### config.mk
export PLATFORM = asap7
export DESIGN_NAME = counter163_ctrl
export DESIGN_NICKNAME = d
export VERILOG_FILES = /design/src/rtl/counter163_ctrl.sv
export SDC_FILE = /design/constraint.sdc
export NUM_CORES = 1
export LEC_CHECK = 0
export BUFFER_PORTS_ARGS = -buffer_cell BUFx2_ASAP7_75t_R
export CORE_ASPECT_RATIO = 2
export CORE_MARGIN = 3
export CORE_UTILIZATION = 58
export CORNER = BC
export CTS_BUF_LIST = BUFx8_ASAP7_75t_R
export CTS_CLUSTER_DIAMETER = 25
export DETAILED_ROUTE_END_ITERATION = 8
export GPL_ROUTABILITY_DRIVEN = 0
export PLACE_DENSITY = 0.91
export SYNTH_ARGS = -nofsm -noshare
export SYNTH_HDL_FRONTEND = slang
export SYNTH_SLANG_ARGS = --single-unit
### constraint.sdc
# times in ps, capacitances in fF
create_clock -name CLK -period 270 [get_ports CLK]
set_input_delay 13.5 -clock CLK [delete_from_list [all_inputs] [get_ports CLK]]
set_output_delay 13.5 -clock CLK [all_outputs]
set_load 2 [all_outputs]
### src/rtl/counter163_ctrl.sv
// Sequencing master for a 4-bit 163-style counter.
// Runs modulo START_VAL..TERM_VAL periods and checks Q/RCO against a shadow count.
module counter163_ctrl #(
  parameter int PER_W = 8
) (
  input  logic             CLK,
  input  logic             RST_N,
  input  logic             START,
  input  logic             ABORT,
  input  logic [3:0]       START_VAL,
  input  logic [3:0]       TERM_VAL,
  input  logic [PER_W-1:0] NPER,
  output logic             A,
  output logic             B,
  output logic             C,
  output logic             D,
  output logic             CLR_N,
  output logic             LOAD_N,
  output logic             EN,
  input  logic             QA,
  input  logic             QB,
  input  logic             QC,
  input  logic             QD,
  input  logic             RCO,
  output logic             BUSY,
  output logic             DONE,
  output logic             ERR,
  output logic [PER_W-1:0] PER_CNT
);

  typedef enum logic [2:0] {
    S_IDLE,
    S_CLEAR,
    S_PRESET,
    S_RUN,
    S_DONE
  } state_t;

  state_t           state;
  state_t           state_nx;
  logic [3:0]       sv_q;
  logic [3:0]       tv_q;
  logic [PER_W-1:0] nper_q;
  logic [3:0]       exp_q;
  logic [3:0]       exp_nx;
  logic [PER_W-1:0] per_nx;
  logic [PER_W-1:0] per_inc;
  logic [3:0]       q;
  logic [3:0]       pre;
  logic             at_term;
  logic             exp_term;
  logic             accept;
  logic             chk;

  assign q        = {QD, QC, QB, QA};
  assign at_term  = q == tv_q;
  assign exp_term = exp_q == tv_q;
  assign per_inc  = PER_CNT + PER_W'(1);
  assign accept   = (state == S_IDLE) && START;
  assign {D, C, B, A} = pre;

  always_comb begin
    state_nx = state;
    exp_nx   = exp_q;
    per_nx   = PER_CNT;
    CLR_N    = 1'b1;
    LOAD_N   = 1'b1;
    EN       = 1'b0;
    pre      = 4'd0;
    BUSY     = state != S_IDLE;
    DONE     = 1'b0;
    unique case (state)
      S_IDLE: begin
        if (START) begin
          state_nx = S_CLEAR;
          per_nx   = '0;
        end
      end
      S_CLEAR: begin
        CLR_N    = 1'b0;
        exp_nx   = 4'd0;
        state_nx = S_PRESET;
      end
      S_PRESET: begin
        LOAD_N   = 1'b0;
        pre      = sv_q;
        exp_nx   = sv_q;
        state_nx = S_RUN;
      end
      S_RUN: begin
        EN = 1'b1;
        // reload is driven from the returned count, not the shadow
        if (at_term) begin
          LOAD_N = 1'b0;
          pre    = sv_q;
        end
        if (exp_term) begin
          exp_nx = sv_q;
          per_nx = per_inc;
          if (nper_q != '0 && per_inc == nper_q)
            state_nx = S_DONE;
        end else begin
          exp_nx = exp_q + 4'd1;
        end
      end
      S_DONE: begin
        DONE     = 1'b1;
        state_nx = S_IDLE;
      end
      default: state_nx = S_IDLE;
    endcase
    if (ABORT && state != S_IDLE) begin
      state_nx = S_IDLE;
      exp_nx   = exp_q;
      per_nx   = PER_CNT;
    end
  end

  assign chk = (state == S_RUN || state == S_DONE) &&
               (q != exp_q || RCO != (EN && q == 4'hF));

  always_ff @(posedge CLK or negedge RST_N) begin
    if (!RST_N) begin
      state   <= S_IDLE;
      exp_q   <= 4'd0;
      PER_CNT <= '0;
      ERR     <= 1'b0;
      sv_q    <= 4'd0;
      tv_q    <= 4'd0;
      nper_q  <= '0;
    end else begin
      state   <= state_nx;
      exp_q   <= exp_nx;
      PER_CNT <= per_nx;
      if (accept) begin
        ERR    <= 1'b0;
        sv_q   <= START_VAL;
        tv_q   <= TERM_VAL;
        nper_q <= NPER;
      end else if (chk) begin
        ERR <= 1'b1;
      end
    end
  end

endmodule
* Word level (Yosys, flattened, before mapping) *
Index checks and enable logic that the tools add are counted.

word-level totals
  flip-flop bits (word level) = 32
  logic and storage cells = 60

operators by class
  add/subtract/negate cells = 2
  eq/ne operators = 15
  muxes and demuxes = 19
  bitwise logic cells = 1
  reductions and logical operators = 16

operators by type and width
  kind                                                              number
  8-bit 2-to-1 mux                                                  2
  8-bit one-hot mux with 2 select lines                             1
  3-bit 2-to-1 mux                                                  4
  3-bit one-hot mux with 4 select lines                             1
  4-bit one-hot mux with 3 select lines                             1
  8-bit by 1-bit adder with 8-bit output (second input constant)    1
  4-bit == test                                                     2
  8-bit == test                                                     1
  4-bit 2-to-1 mux                                                  2
  4-bit one-hot mux with 2 select lines                             1
  8-bit nonzero test                                                1
  3-bit by 2-bit == test with 1-bit output (second input constant)  2
  1-bit 2-to-1 mux                                                  6
  3-bit inequality test (second input constant)                     2
  3-bit nonzero test                                                2
  1-bit logical AND                                                 5
  4-bit by 1-bit adder with 4-bit output (second input constant)    1
  4-bit == test (second input constant)                             1
  2-bit inequality test (second input constant)                     2
  4-bit inequality test                                             1
  4-bit AND reduction                                               1
  2-bit nonzero test                                                2
  3-bit by 1-bit == test with 1-bit output (second input constant)  1
  3-bit == test (second input constant)                             1
  8 further kinds                                                   9

* Longest topological paths before layout *
Gate-level depths: netlist (run 1).

  depth after elaboration = 8
  gate-level depth with buffers = 6
  mapped depth without buffers = 6

* Least setup slack after synthesis (run 1) *
Ideal clock, no wire load.

  path type = reg2reg
  start point = register PER_CNT[1]
  end point = register state[2]
  arrival = 187.9 ps
  slack = 66.9 ps
  cell stages (with the launch flop) = 7
  cell sequence = DFFASRHQNx1 OR5x1 BUFx3 OR3x1 AO22x1 OR4x1 NOR3x1

between the ends
  word-level cells in the longest chain between the ends = 5

ends and longest elaborated chain
  element                                 RTL line  text
  from (decl)                             28        output logic [PER_W-1:0] PER_CNT
  from (signal assigned)                  134       PER_CNT <= per_nx;
  8-bit by 1-bit adder with 8-bit output  58        assign per_inc = PER_CNT + PER_W'(1);
  8-bit == test                           100       if (nper_q != '0 && per_inc == nper_q)
  1-bit logical AND                       100
  3-bit inequality test (no source line)  --
  3-bit AND reduction (no source line)    --
  to (signal assigned)                    132       state <= state_nx;
  to (decl)                               39        state_t state;

Every way passes these cells.
A chain may end at the register's enable or synchronous reset.

* Worst setup path after layout (run 1) *
  start point = register state[2]
  end point = output EN

between the ends
  word-level cells in the longest chain between the ends = 2

ends and longest elaborated chain
  element                                   RTL line  text
  3-bit by 2-bit == test with 1-bit output  72        unique case (state)
  1-bit 2-to-1 mux                          72
  to (decl)                                 19        output logic EN,

Every way passes these cells.

==> qor.log, run 1 <==
[route] DRT antenna net count 0
[floorplanning] floorplan row count 37
[worst_setup_path] delay contributed by the slowest stage of the critical path 59 ps
[worst_setup_path] Reg2Reg Launch Point PER_CNT[1]$_DFFE_PN0P_
[global_routing] global-route total usage across every layer 4.830%
[clock_network] CTS resizes 0
[timing] setup repair after global routing missed its margin false
[global_routing] largest net degree at the start of global routing 33
[finish] post-layout instance area 39.56 sq um
[power] cell-internal power 658.5 uW
[worst_setup_path] crit path launch type register
[clock_network] number of buffers inserted to repair setup after CTS 0
[floorplanning] core footprint 51.79 sq um
[route] routed length per placed instance 1.860 um
[worst_setup_path] Worst path slowest cell DFFASRHQNx1_ASAP7_75t_R
[timing] final hold viol count 0
[worst_setup_path] Setup CP Type register to primary output
[finish] antenna diode instance count 0
[timing] highest achievable clock rate 4.276 GHz
[timing] Slew headroom 63.79%
[run] max_cap viols 0
[worst_setup_path] Worst R2R Path Depth 5
[power] combinational fraction of design power 52.3%
[placed_design] quantity of I/O buffers inserted on ports 42
[worst_setup_path] peak fanout along the critical path 13
[yosys] portion of the post-synthesis area used by sequential elements 38.43%
[floorplanning] initial core utilization 60.95%
[worst_setup_path] Crit path arrival time 220 ps
[clock_network] clock transition at the registers of the reported paths 10 ps
[clock_network] Hold Buf Count CTS 13
[placed_design] dpl cell area 37.63 sq um
[clock_network] clock buffer depth 2
[route] DRC errors left 0
[floorplanning] Die ar. 184.3 sq um
[yosys] share of synthesized flip-flops with an asynchronous set or reset 100.0%
[clock_network] clock root buffer BUFx8_ASAP7_75t_R
[power] sequential share of power 33.6%
[route] via count 2341
[finish] Layout area overhead 25.31%
[worst_setup_path] most used cell, CP INVx1_ASAP7_75t_R
[placed_design] cell total after placement 365
[worst_setup_path] cell breakdown of the critical path INVx1, OR3x1, INVx1, BUFx3, BUFx2
[yosys] cell area after synthesis 31.57 sq um
[yosys] Primary FF master, synth DFFASRHQNx1_ASAP7_75t_R
[power] switching power share of the total 37.17%
[clock_network] TritonCTS clock tree built
[power] net load switching power 389.7 uW
[timing] total negative setup slack 0 ps
[timing] final setup slack of the worst path 36.13 ps
[placed_design] Setup WS pre-CTS 52.77 ps
[clock_network] clock latency on the worst-skew pair 36 ps
[yosys] library cells used by synthesis 30
[worst_setup_path] data required time at the worst endpoint 257 ps
[yosys] count of state elements after synthesis 32
[timing] number of pins exceeding their max-slew limit in the final report 0
[timing] Final setup viols 0
[power] part of the total power dissipated in the clock network 14.1%
[clock_network] Num CTS Buffers 5
[yosys] synthesized instance count 225
[power] Overall Power 1048 uW
[global_routing] vias in the first global route 2342
[yosys] count of synthesis-stage warnings from yosys 1
[clock_network] clock tree sinks 32
[worst_setup_path] flop2flop setup slack 49 ps
[timing] worst setup skew after layout 1.471 ps
[route] length of the first detailed-routing pass in iterations 2
[timing] shortest clock period the worst path allows after layout 233.9 ps
[route] ratio of routed vias to standard cells 6.081
[floorplanning] I/O pins 43
[status] run status complete, no violations
[power] total power per unit cell area 26500 nW/um^2
[timing] period utilisation layout 86.62%
[clock_network] CTS H-tree lvls 2
[worst_setup_path] endpoint of the worst-slack reg-to-reg timing path state[2]$_DFFE_PN0P_
[timing] measured slew at the worst slew-check pin 115.9 ps
[power] static leakage 0.02021 uW
[route] drt total wl 716 um
[power] peak ir drop on the vdd network 10.77 mV
[finish] Layout Nets 336
[finish] number of cells in the finished layout apart from fillers 385
[min_path] Min-Delay Path Class primary input to async pin
[finish] fraction of final layout cells with drive strength greater than 1 38.91%
[placed_design] post-detail-place hpwl 589.2 um
[yosys] post-synthesis average cell area 0.1403 sq um
[finish] number of filler instances in the final layout 290
[global_routing] aggregate global routing overflow 0
[worst_setup_path] Worst setup EP type primary output
[route] detailed router's first-iteration violation count 28
[floorplanning] DIE HEIGHT 16.43 um
[global_routing] first-pass GRT wire length 1113 um
[floorplanning] horizontal die dimension 11.22 um
[through the flow]
step / hold WS, ps / util [%]
after CTS: 1.451 / 76.38
after global routing: 1.136 / 76.38
final: 0.4010 / 76.38
after global placement: 28.38 / 72.66
after detailed placement: 28.59 / 72.66
after floorplan: -3.404 / -
[how the worst max path moves through the flow]
stage / startpoint / to / slack, ps / cells past startpoint
finish: state[2]$_DFFE_PN0P_ / EN / 36 / 5
global route: state[2]$_DFFE_PN0P_ / EN / 29 / 5
CTS: state[2]$_DFFE_PN0P_ / EN / 37 / 5
detailed placement: PER_CNT[1]$_DFFE_PN0P_ / state[2]$_DFFE_PN0P_ / 53 / 5
global placement: PER_CNT[1]$_DFFE_PN0P_ / state[2]$_DFFE_PN0P_ / 57 / 5
floorplan: PER_CNT[1]$_DFFE_PN0P_ / state[2]$_DFFE_PN0P_ / 67 / 6
[layout by cell type, fill, tap and decap left out, drive strengths merged]
| cell | synthesis | layout |
|---|---|---|
| AND2 | 15 | 15 |
| AND3 | 1 | 1 |
| AND4 | 9 | 9 |
| AO21 | 27 | 27 |
| AO211 | 2 | 2 |
| AO22 | 1 | 1 |
| AO221 | 3 | 3 |
| AO32 | 5 | 5 |
| AOI21 | 1 | 1 |
| AOI211 | 1 | 1 |
| AOI22 | 1 | 1 |
| BUF | 9 | 62 |
| DFFASRHQN | 32 | 32 |
| INV | 25 | 27 |
| NAND2 | 2 | 2 |
| NOR2 | 21 | 21 |
| NOR3 | 2 | 2 |
| OA21 | 6 | 6 |
| OA211 | 4 | 4 |
| OA22 | 1 | 1 |
| OAI21 | 5 | 5 |
| OAI22 | 2 | 2 |
| OR2 | 2 | 2 |
| OR3 | 12 | 12 |
| OR4 | 6 | 6 |
| OR5 | 1 | 1 |
| TIEHI | 1 | 32 |
| XNOR2 | 15 | 15 |
| XOR2 | 13 | 13 |
[critical path, delay by kind of cell (launching register included)]
| kind | cells | cell delay (ps) |
|---|---|---|
| buf+inv | 4 | 87 |
| flops | 1 | 59 |
| simple gates | 1 | 37 |
[cells in the mapped netlist (4+ instances only)]
cell type	count	area (sq um)
OA21x2_ASAP7_75t_R	6	0.6124
AO32x1_ASAP7_75t_R	5	0.5832
XNOR2x2_ASAP7_75t_R	15	2.406
NOR2x1_ASAP7_75t_R	21	1.837
AND4x1_ASAP7_75t_R	9	0.9185
OR3x1_ASAP7_75t_R	12	1.050
OAI21x1_ASAP7_75t_R	5	0.5832
OA211x2_ASAP7_75t_R	4	0.4666
XOR2x2_ASAP7_75t_R	13	2.085
OR4x1_ASAP7_75t_R	6	0.6124
DFFASRHQNx1_ASAP7_75t_R	32	12.13
BUFx2_ASAP7_75t_R	7	0.5103
AND2x2_ASAP7_75t_R	15	1.312
AO21x1_ASAP7_75t_R	27	2.362
INVx1_ASAP7_75t_R	25	1.094
[power by group through the flow]
stage / sequential, uW / clock [uW] / combinational [uW]
after detailed placement: 355 / 0 / 544
after floorplan: 319 / 0 / 504
after global placement: 355 / 0 / 538
after CTS: 352 / 148 / 550
after global routing: 357 / 155 / 571
final: 352 / 148 / 549
[area by class of cell]
cell class / count / area [sq um] / share of cell area, %
multi-input combinational: 158 / 17.61 / 44.53
clock inverter: 2 / 0.1021 / 0.2580
inverter: 25 / 1.094 / 2.764
clock buffer: 5 / 0.8748 / 2.212
sequential: 32 / 12.13 / 30.67
tap: 74 / 2.158 / 5.455
timing repair buffer: 57 / 4.184 / 10.58
tie: 32 / 1.400 / 3.539
[routing by layer]
metal	GRT usage [%]	share of wire, %	routed length, um
M7	0	0	0
M6	0	0	0
M5	2.567	7.1	51
M4	2.306	10	74
M3	11.06	55	397
M2	7.387	27	193
[flip-flops by register name, indices dropped and copies added, names as in the netlist]
signal and cells:
PER_CNT 8, nper_q 8, exp_q 4, sv_q 4, tv_q 4, state 3
ERR 1
[cell families after synthesis]
family                    after synthesis  share of synthesized area (%)
AOI/OAI and AO/OA                      59                          20.65
buffers and inverters                  34                          5.635
xor gates and xnor gates               28                          14.23
DFF                                    32                          38.43
and+or+nand+nor                        71                          20.92
other                                   1                         0.1386
Note: power is estimated with default switching activity, not from simulation.
==> run 2, diff against run 1 <==
Settings changed: CORE_UTILIZATION 58 to 63, PLACE_DENSITY 0.91 to 0.95, REMOVE_ABC_BUFFERS set to 1.
Clock period 270 ps to 296 ps, I/O delays scaled along.
==> run 2 against run 1 <==
Hold slack better by 3.0 ps; clock-buffer cell count up 1; non-clock buffer count down 1; cell count down 0.52%; sequential share of layout area about the same; critical path depth down 1; cell area up 0.11%; via count down 0.26%; first-iteration DRC count up 39%; largest cell class unchanged.
==> qor.log, run 2 (synthesized netlist as in run 1, its figures left out) <==
[power] peak ir drop on the vdd network 9.783 mV
[floorplanning] core footprint 48.29 sq um
[route] ratio of routed vias to standard cells 6.097
[timing] shortest clock period the worst path allows after layout 243.4 ps
[clock_network] clock latency on the worst-skew pair 36 ps
[global_routing] largest net degree at the start of global routing 33
[route] detailed router's first-iteration violation count 39
[clock_network] clock tree sinks 32
[route] length of the first detailed-routing pass in iterations 4
[global_routing] global-route total usage across every layer 4.988%
[worst_setup_path] Crit path arrival time 229 ps
[route] wl on M2 197 um
[timing] setup repair after global routing missed its margin false
[placed_design] dpl cell area 37.49 sq um
[worst_setup_path] cell family with most CP delay buffers and inverters
[power] total power per unit cell area 24650 nW/um^2
[timing] highest achievable clock rate 4.109 GHz
[finish] number of filler instances in the final layout 209
[worst_setup_path] data required time at the worst endpoint 281 ps
[placed_design] post-detail-place hpwl 587.7 um
[timing] total negative setup slack 0 ps
[min_path] Min-Delay Path Class primary input to register
[finish] Layout Nets 335
[finish] largest registers PER_CNT (8), nper_q (8)
[route] routed length per placed instance 1.893 um
[global_routing] aggregate global routing overflow 0
[placed_design] quantity of I/O buffers inserted on ports 42
[timing] Slew headroom 65.18%
[floorplanning] floorplan row count 36
[finish] Register Area 12.13 sq um
[finish] fraction of final layout cells with drive strength greater than 1 39.23%
[worst_setup_path] most used cell, CP INVx1_ASAP7_75t_R
[route] M3 wire len 400 um
[run] max_cap viols 0
[timing] Final setup viols 0
[global_routing] vias in the first global route 2300
[clock_network] Num CTS Buffers 5
[power] static leakage 0.02030 uW
[floorplanning] initial core utilization 65.37%
[floorplanning] I/O pins 43
[global_routing] first-pass GRT wire length 1131 um
[worst_setup_path] cell breakdown of the critical path INVx1, OR3x1, INVx1, BUFx2
[finish] commonest cells after routing, fill and taps aside BUFx2_ASAP7_75t_R, DFFASRHQNx1_ASAP7_75t_R, TIEHIx1_ASAP7_75t_R
[timing] period utilisation layout 82.23%
[finish] footprint of the multi-input gates 17.61 sq um
[worst_setup_path] Crit. path cell count 4
[clock_network] number of buffers inserted to repair setup after CTS 0
[route] DRC errors left 0
[route] via count 2335
[clock_network] clock transition at the registers of the reported paths 11 ps
[worst_setup_path] crit path launch type register
[timing] number of pins exceeding their max-slew limit in the final report 0
[route] highest signal layer in the routed design M5
[status] run status complete, no violations
[timing] worst setup skew after layout 1.573 ps
[route] drt total wl 725 um
[clock_network] clock root buffer BUFx8_ASAP7_75t_R
[min_path] worst hold stages 3
[finish] post-layout instance area 39.60 sq um
[clock_network] TritonCTS clock tree built
[worst_setup_path] delay contributed by the slowest stage of the critical path 59 ps
[worst_setup_path] Setup CP Type register to primary output
[timing] final hold viol count 0
[floorplanning] horizontal die dimension 11.01 um
[worst_setup_path] peak fanout along the critical path 15
[worst_setup_path] Worst R2R Path Depth 6
[timing] measured slew at the worst slew-check pin 111.4 ps
[route] wire length on M4 83 um
[finish] Layout area overhead 25.45%
[floorplanning] Die ar. 176.2 sq um
[finish] most frequent standard cell in the layout excluding fill and tap cells BUFx2_ASAP7_75t_R
[clock_network] clock buffer depth 2
[floorplanning] DIE HEIGHT 16.01 um
[worst_setup_path] Worst setup EP type primary output
[finish] antenna diode instance count 0
[worst_setup_path] count of buffer and inverter cells on the critical path 3
[route] DRT antenna net count 0
[clock_network] CTS H-tree lvls 2
[worst_setup_path] Worst path slowest cell DFFASRHQNx1_ASAP7_75t_R
## run 2: area by class of cell
| cell class | count | share of cell area [%] |
|---|---|---|
| Timing Repair Buffer | 56 | 10.35 |
| Sequential cell | 32 | 30.63 |
| Tie cell | 32 | 3.535 |
| Clock inverter | 2 | 0.2946 |
| Clock buffer | 6 | 2.651 |
| Inverter | 25 | 2.761 |
| Tap cell | 72 | 5.302 |
| Multi-Input combinational cell | 158 | 44.48 |
## run 2: worst paths after layout
kind	from	slack, ps	end
min reg2reg	ERR$_DFFE_PN0P_	41	ERR$_DFFE_PN0P_
max in group asynchronous	RST_N	265	sv_q[2]$_DFFE_PN0P_
min	START_VAL[1]	3	sv_q[1]$_DFFE_PN0P_
max	state[2]$_DFFE_PN0P_	53	EN
max reg2reg	state[2]$_DFFE_PN0P_	57	exp_q[1]$_DFFE_PN0P_
min in group asynchronous	RST_N	4	tv_q[2]$_DFFE_PN0P_
## run 2: routing by layer
layer	up-vias	GRT usage, %
M7	-	0
M6	0	0
M5	0	2.296
M4	25	2.586
M3	140	11.37
M2	1258	7.810
M1	912	-
## run 2: power breakdown
| group | leakage [uW] | switching, uW | internal, uW |
|---|---|---|---|
| logic | 0.0158 | 209 | 294 |
| registers | 0.00353 | 93.0 | 228 |
| clock network | 0.000978 | 59.0 | 93.4 |
## run 2: tightest hold or removal path, stage by stage
cell                delay, ps
BUFx2_ASAP7_75t_R          10
AND2x2_ASAP7_75t_R         13
AO21x1_ASAP7_75t_R         12
## run 2: what timing repair did
action	4_1_cts	5_1_grt
hold buffers	13	0
endpoints found under the hold margin	44	0
gates resized for setup	0	0
## run 2: metrics by stage
| step | hold slack [ps] | util, % | total power (uW) | cells | setup WS [ps] |
|---|---|---|---|---|---|
| global route | 2.277 | 82.00 | 1007 | 383 | 47.93 |
| detailed placement | 29.82 | 77.63 | 820.0 | 362 | 64.29 |
| floorplan | -2.104 | - | 739.5 | 247 | 45.97 |
| finish | 3.433 | 82.00 | 976.0 | 383 | 52.61 |
| global placement | 29.60 | 77.63 | 811.2 | 362 | 71.53 |
| CTS | 2.913 | 82.00 | 976.9 | 383 | 55.73 |
==> run 3, diff against run 2 <==
Settings changed: ABC_AREA set to 1, CORE_UTILIZATION 63 to 53, PLACE_DENSITY 0.95 to 0.87.
Clock period 296 ps to 215 ps, I/O delays scaled along.
==> run 3 against run 2 <==
Routed wire length up 20%; first-iteration DRC count is 51% higher; via count up 17%; sequential share of layout area down 5.0 points; synthesized area up 15%; hold slack worse by 0.28 ps; flip-flop and latch count did not move; clock-buffer cell count fell by 1; total power rose by 64%; register-to-register slack got worse by 55 ps.
==> qor.log, run 3 <==
[worst_setup_path] Worst R2R Path Depth 9
[finish] Layout area overhead 30.11%
[finish] antenna diode instance count 0
[route] length of the first detailed-routing pass in iterations 4
[finish] Layout Nets 409
[route] DRT antenna net count 0
[yosys] library cells used by synthesis 34
[timing] highest achievable clock rate 4.695 GHz
[placed_design] post-detail-place hpwl 713.3 um
[finish] commonest cells after routing, fill and taps aside BUFx2_ASAP7_75t_R, DFFASRHQNx1_ASAP7_75t_R, TIEHIx1_ASAP7_75t_R, NOR2x1_ASAP7_75t_R
[clock_network] CTS H-tree lvls 2
[placed_design] quantity of I/O buffers inserted on ports 42
[clock_network] clock buffer depth 2
[global_routing] vias in the first global route 2854
[clock_network] Num CTS Buffers 5
[yosys] share of synthesized flip-flops with an asynchronous set or reset 100.0%
[power] Overall Power 1597 uW
[global_routing] largest net degree at the start of global routing 33
[clock_network] clock latency on the worst-skew pair 37 ps
[clock_network] clock transition at the registers of the reported paths 11 ps
[worst_setup_path] Crit path arrival time 236 ps
[route] detailed router's first-iteration violation count 59
[timing] Final setup viols 0
[timing] period utilisation layout 99.06%
[yosys] Yosys top cell by area DFFASRHQNx1_ASAP7_75t_R
[power] total power per unit cell area 33790 nW/um^2
[worst_setup_path] data required time at the worst endpoint 238 ps
[clock_network] clock root buffer BUFx8_ASAP7_75t_R
[floorplanning] horizontal die dimension 11.85 um
[floorplanning] I/O pins 43
[worst_setup_path] Reg2Reg Launch Point PER_CNT[1]$_DFFE_PN0P_
[yosys] synthesized instance count 266
[worst_setup_path] Worst path slowest cell DFFASRHQNx1_ASAP7_75t_R
[global_routing] first-pass GRT wire length 1373 um
[worst_setup_path] count of buffer and inverter cells on the critical path 1
[floorplanning] Die ar. 209.9 sq um
[worst_setup_path] peak fanout along the critical path 7
[timing] number of pins exceeding their max-slew limit in the final report 0
[timing] setup repair after global routing missed its margin true
[floorplanning] core footprint 65.52 sq um
[global_routing] global-route total usage across every layer 5.168%
[route] wire length on M4 68 um
[route] DRC errors left 0
[yosys] count of state elements after synthesis 32
[finish] Final Core Density 72.12%
[timing] total negative setup slack 0 ps
[timing] worst setup skew after layout 2.008 ps
[route] via count 2740
[yosys] post-synthesis average cell area 0.1365 sq um
[yosys] area share of the leading cell type in the synthesized netlist 33.40%
[yosys] portion of the post-synthesis area used by sequential elements 33.40%
[status] run status complete, no violations
[worst_setup_path] delay contributed by the slowest stage of the critical path 55 ps
[worst_setup_path] Setup CP Type register to register
[worst_setup_path] cell family with most CP delay simple AND/OR/NAND/NOR gates
[worst_setup_path] cell breakdown of the critical path NOR3x1, NAND3x2, BUFx3, NAND3x1, NAND2x1, AOI21x1, NAND2x1, OAI21x1, NAND2x2
[finish] most frequent standard cell in the layout excluding fill and tap cells BUFx2_ASAP7_75t_R
[finish] largest registers PER_CNT (8), nper_q (8)
[run] max_cap viols 0
[worst_setup_path] endpoint of the worst-slack reg-to-reg timing path state[1]$_DFFE_PN0P_
[clock_network] clock tree sinks 32
[route] routed length per placed instance 1.861 um
[floorplanning] initial core utilization 55.43%
[yosys] leading cell types by total area after synthesis DFFASRHQNx1_ASAP7_75t_R, NOR2x1_ASAP7_75t_R, OAI21x1_ASAP7_75t_R, AO21x1_ASAP7_75t_R, XNOR2x2_ASAP7_75t_R
[timing] shortest clock period the worst path allows after layout 213.0 ps
[timing] final hold viol count 0
[finish] fraction of final layout cells with drive strength greater than 1 40.26%
[worst_setup_path] Worst setup EP type register
[route] M3 wire len 548 um
[floorplanning] DIE HEIGHT 17.71 um
[worst_setup_path] crit path launch type register
[timing] measured slew at the worst slew-check pin 108.8 ps
[floorplanning] floorplan row count 42
[yosys] count of synthesis-stage warnings from yosys 1
[clock_network] TritonCTS clock tree built
[placed_design] cell total after placement 428
[finish] number of cells in the finished layout apart from fillers 469
[yosys] cell area after synthesis 36.32 sq um
[route] wl on M2 217 um
[yosys] list of most frequent post-synthesis cells DFFASRHQNx1_ASAP7_75t_R, NOR2x1_ASAP7_75t_R, INVx1_ASAP7_75t_R
[min_path] Min-Delay Path Class primary input to async pin
[route] drt total wl 873 um
[timing] Slew headroom 66.01%
[route] ratio of routed vias to standard cells 5.842
[power] static leakage 0.02565 uW
[power] peak ir drop on the vdd network 19.90 mV
[yosys] Primary FF master, synth DFFASRHQNx1_ASAP7_75t_R
[worst_setup_path] most used cell, CP NAND2x1_ASAP7_75t_R
[worst_setup_path] flop2flop setup slack 2 ps
[global_routing] aggregate global routing overflow 0
-- run 3: cell count changes after synthesis, moves of 8 or more --
cell	previous run	this run
OR3x1_ASAP7_75t_R	12	1
AND3x1_ASAP7_75t_R	1	11
AND4x1_ASAP7_75t_R	9	1
NAND2x1_ASAP7_75t_R	2	20
NOR2x1_ASAP7_75t_R	21	32
AND2x2_ASAP7_75t_R	15	6
OAI21x1_ASAP7_75t_R	5	19
-- run 3: worst register-to-register path: cells and delay by family (launching register included) --
| kind | cells | stage delay (ps) |
|---|---|---|
| and+or+nand+nor | 6 | 100 |
| buffers and inverters | 1 | 21 |
| DFF | 1 | 55 |
| AOI/OAI and AO/OA | 2 | 24 |
-- run 3: what timing repair did --
item / in CTS / in global routing
setup buffers: 5 / 3
endpoints found under the hold margin: 48 / 0
gates resized for setup: 1 / 3
setup endpoints to repair: 5 / 6
hold buffers: 25 / 0
pin swaps: 0 / 4
-- run 3: where the power goes --
| group | total, uW | internal [uW] | switching, uW |
|---|---|---|---|
| combinational | 963 | 495 | 468 |
| clock | 202 | 112 | 90.5 |
| sequential | 431 | 321 | 110 |
-- run 3: per-stage QoR --
| stage | setup slack (ps) | area [sq um] | hold slack, ps |
|---|---|---|---|
| 2_1_floorplan | -1.119 | 36.76 | -6.154 |
| 3_3_place_gp | 8.362 | 43.58 | 25.79 |
| 3_5_place_dp | 7.360 | 43.58 | 25.90 |
| 4_1_cts | 3.141 | 46.95 | 3.338 |
| 5_1_grt | -5.241 | 47.25 | 3.268 |
| 6_report | 2.018 | 47.25 | 3.155 |
-- run 3: how the worst max path moves through the flow --
stage                            from                     end  slack, ps  depth (start not counted)
6_report       PER_CNT[1]$_DFFE_PN0P_    state[1]$_DFFE_PN0P_          2                          9
5_1_grt        PER_CNT[1]$_DFFE_PN0P_    state[1]$_DFFE_PN0P_         -5                          9
4_1_cts        PER_CNT[1]$_DFFE_PN0P_    state[1]$_DFFE_PN0P_          3                          7
3_5_place_dp   PER_CNT[1]$_DFFE_PN0P_    state[1]$_DFFE_PN0P_          7                          8
3_3_place_gp   PER_CNT[1]$_DFFE_PN0P_    state[1]$_DFFE_PN0P_          8                          7
2_1_floorplan    state[0]$_DFFE_PN0P_  PER_CNT[4]$_DFFE_PN0P_         -1                          7
-- run 3: layout make-up --
cell class                      instances  area (sq um)
Clock buffer                            5        0.8748
Tap cell                               84         2.449
Sequential cell                        32         12.13
Clock inverter                          3        0.2187
Timing Repair Buffer                   90         6.940
Multi-Input combinational cell        190         21.64
Fill cell                             353         18.27
Tie cell                               32         1.400
Inverter                               33         1.604
-- run 3: logic make-up (layout without fill, tap and decap cells) --
logic type / Yosys count / in the layout / synth area share (%)
buffers and inverters: 43 / 131 / 6.945
other: 1 / 32 / 0.1204
DFF: 32 / 32 / 33.40
AOI/OAI and AO/OA: 70 / 70 / 20.75
and+or+nand+nor: 95 / 95 / 27.74
xor gates and xnor gates: 25 / 25 / 11.04
-- run 3: per-layer routing --
| metal | part of all wire (%) | global-route usage [%] | vias up |
|---|---|---|---|
| M1 | - | - | 1074 |
| M2 | 25 | 6.906 | 1532 |
| M4 | 7.8 | 2.285 | 34 |
| M3 | 63 | 13.32 | 100 |
| M7 | 0 | 0 | - |
| M6 | 0 | 0 | 0 |
| M5 | 4.2 | 1.998 | 0 |
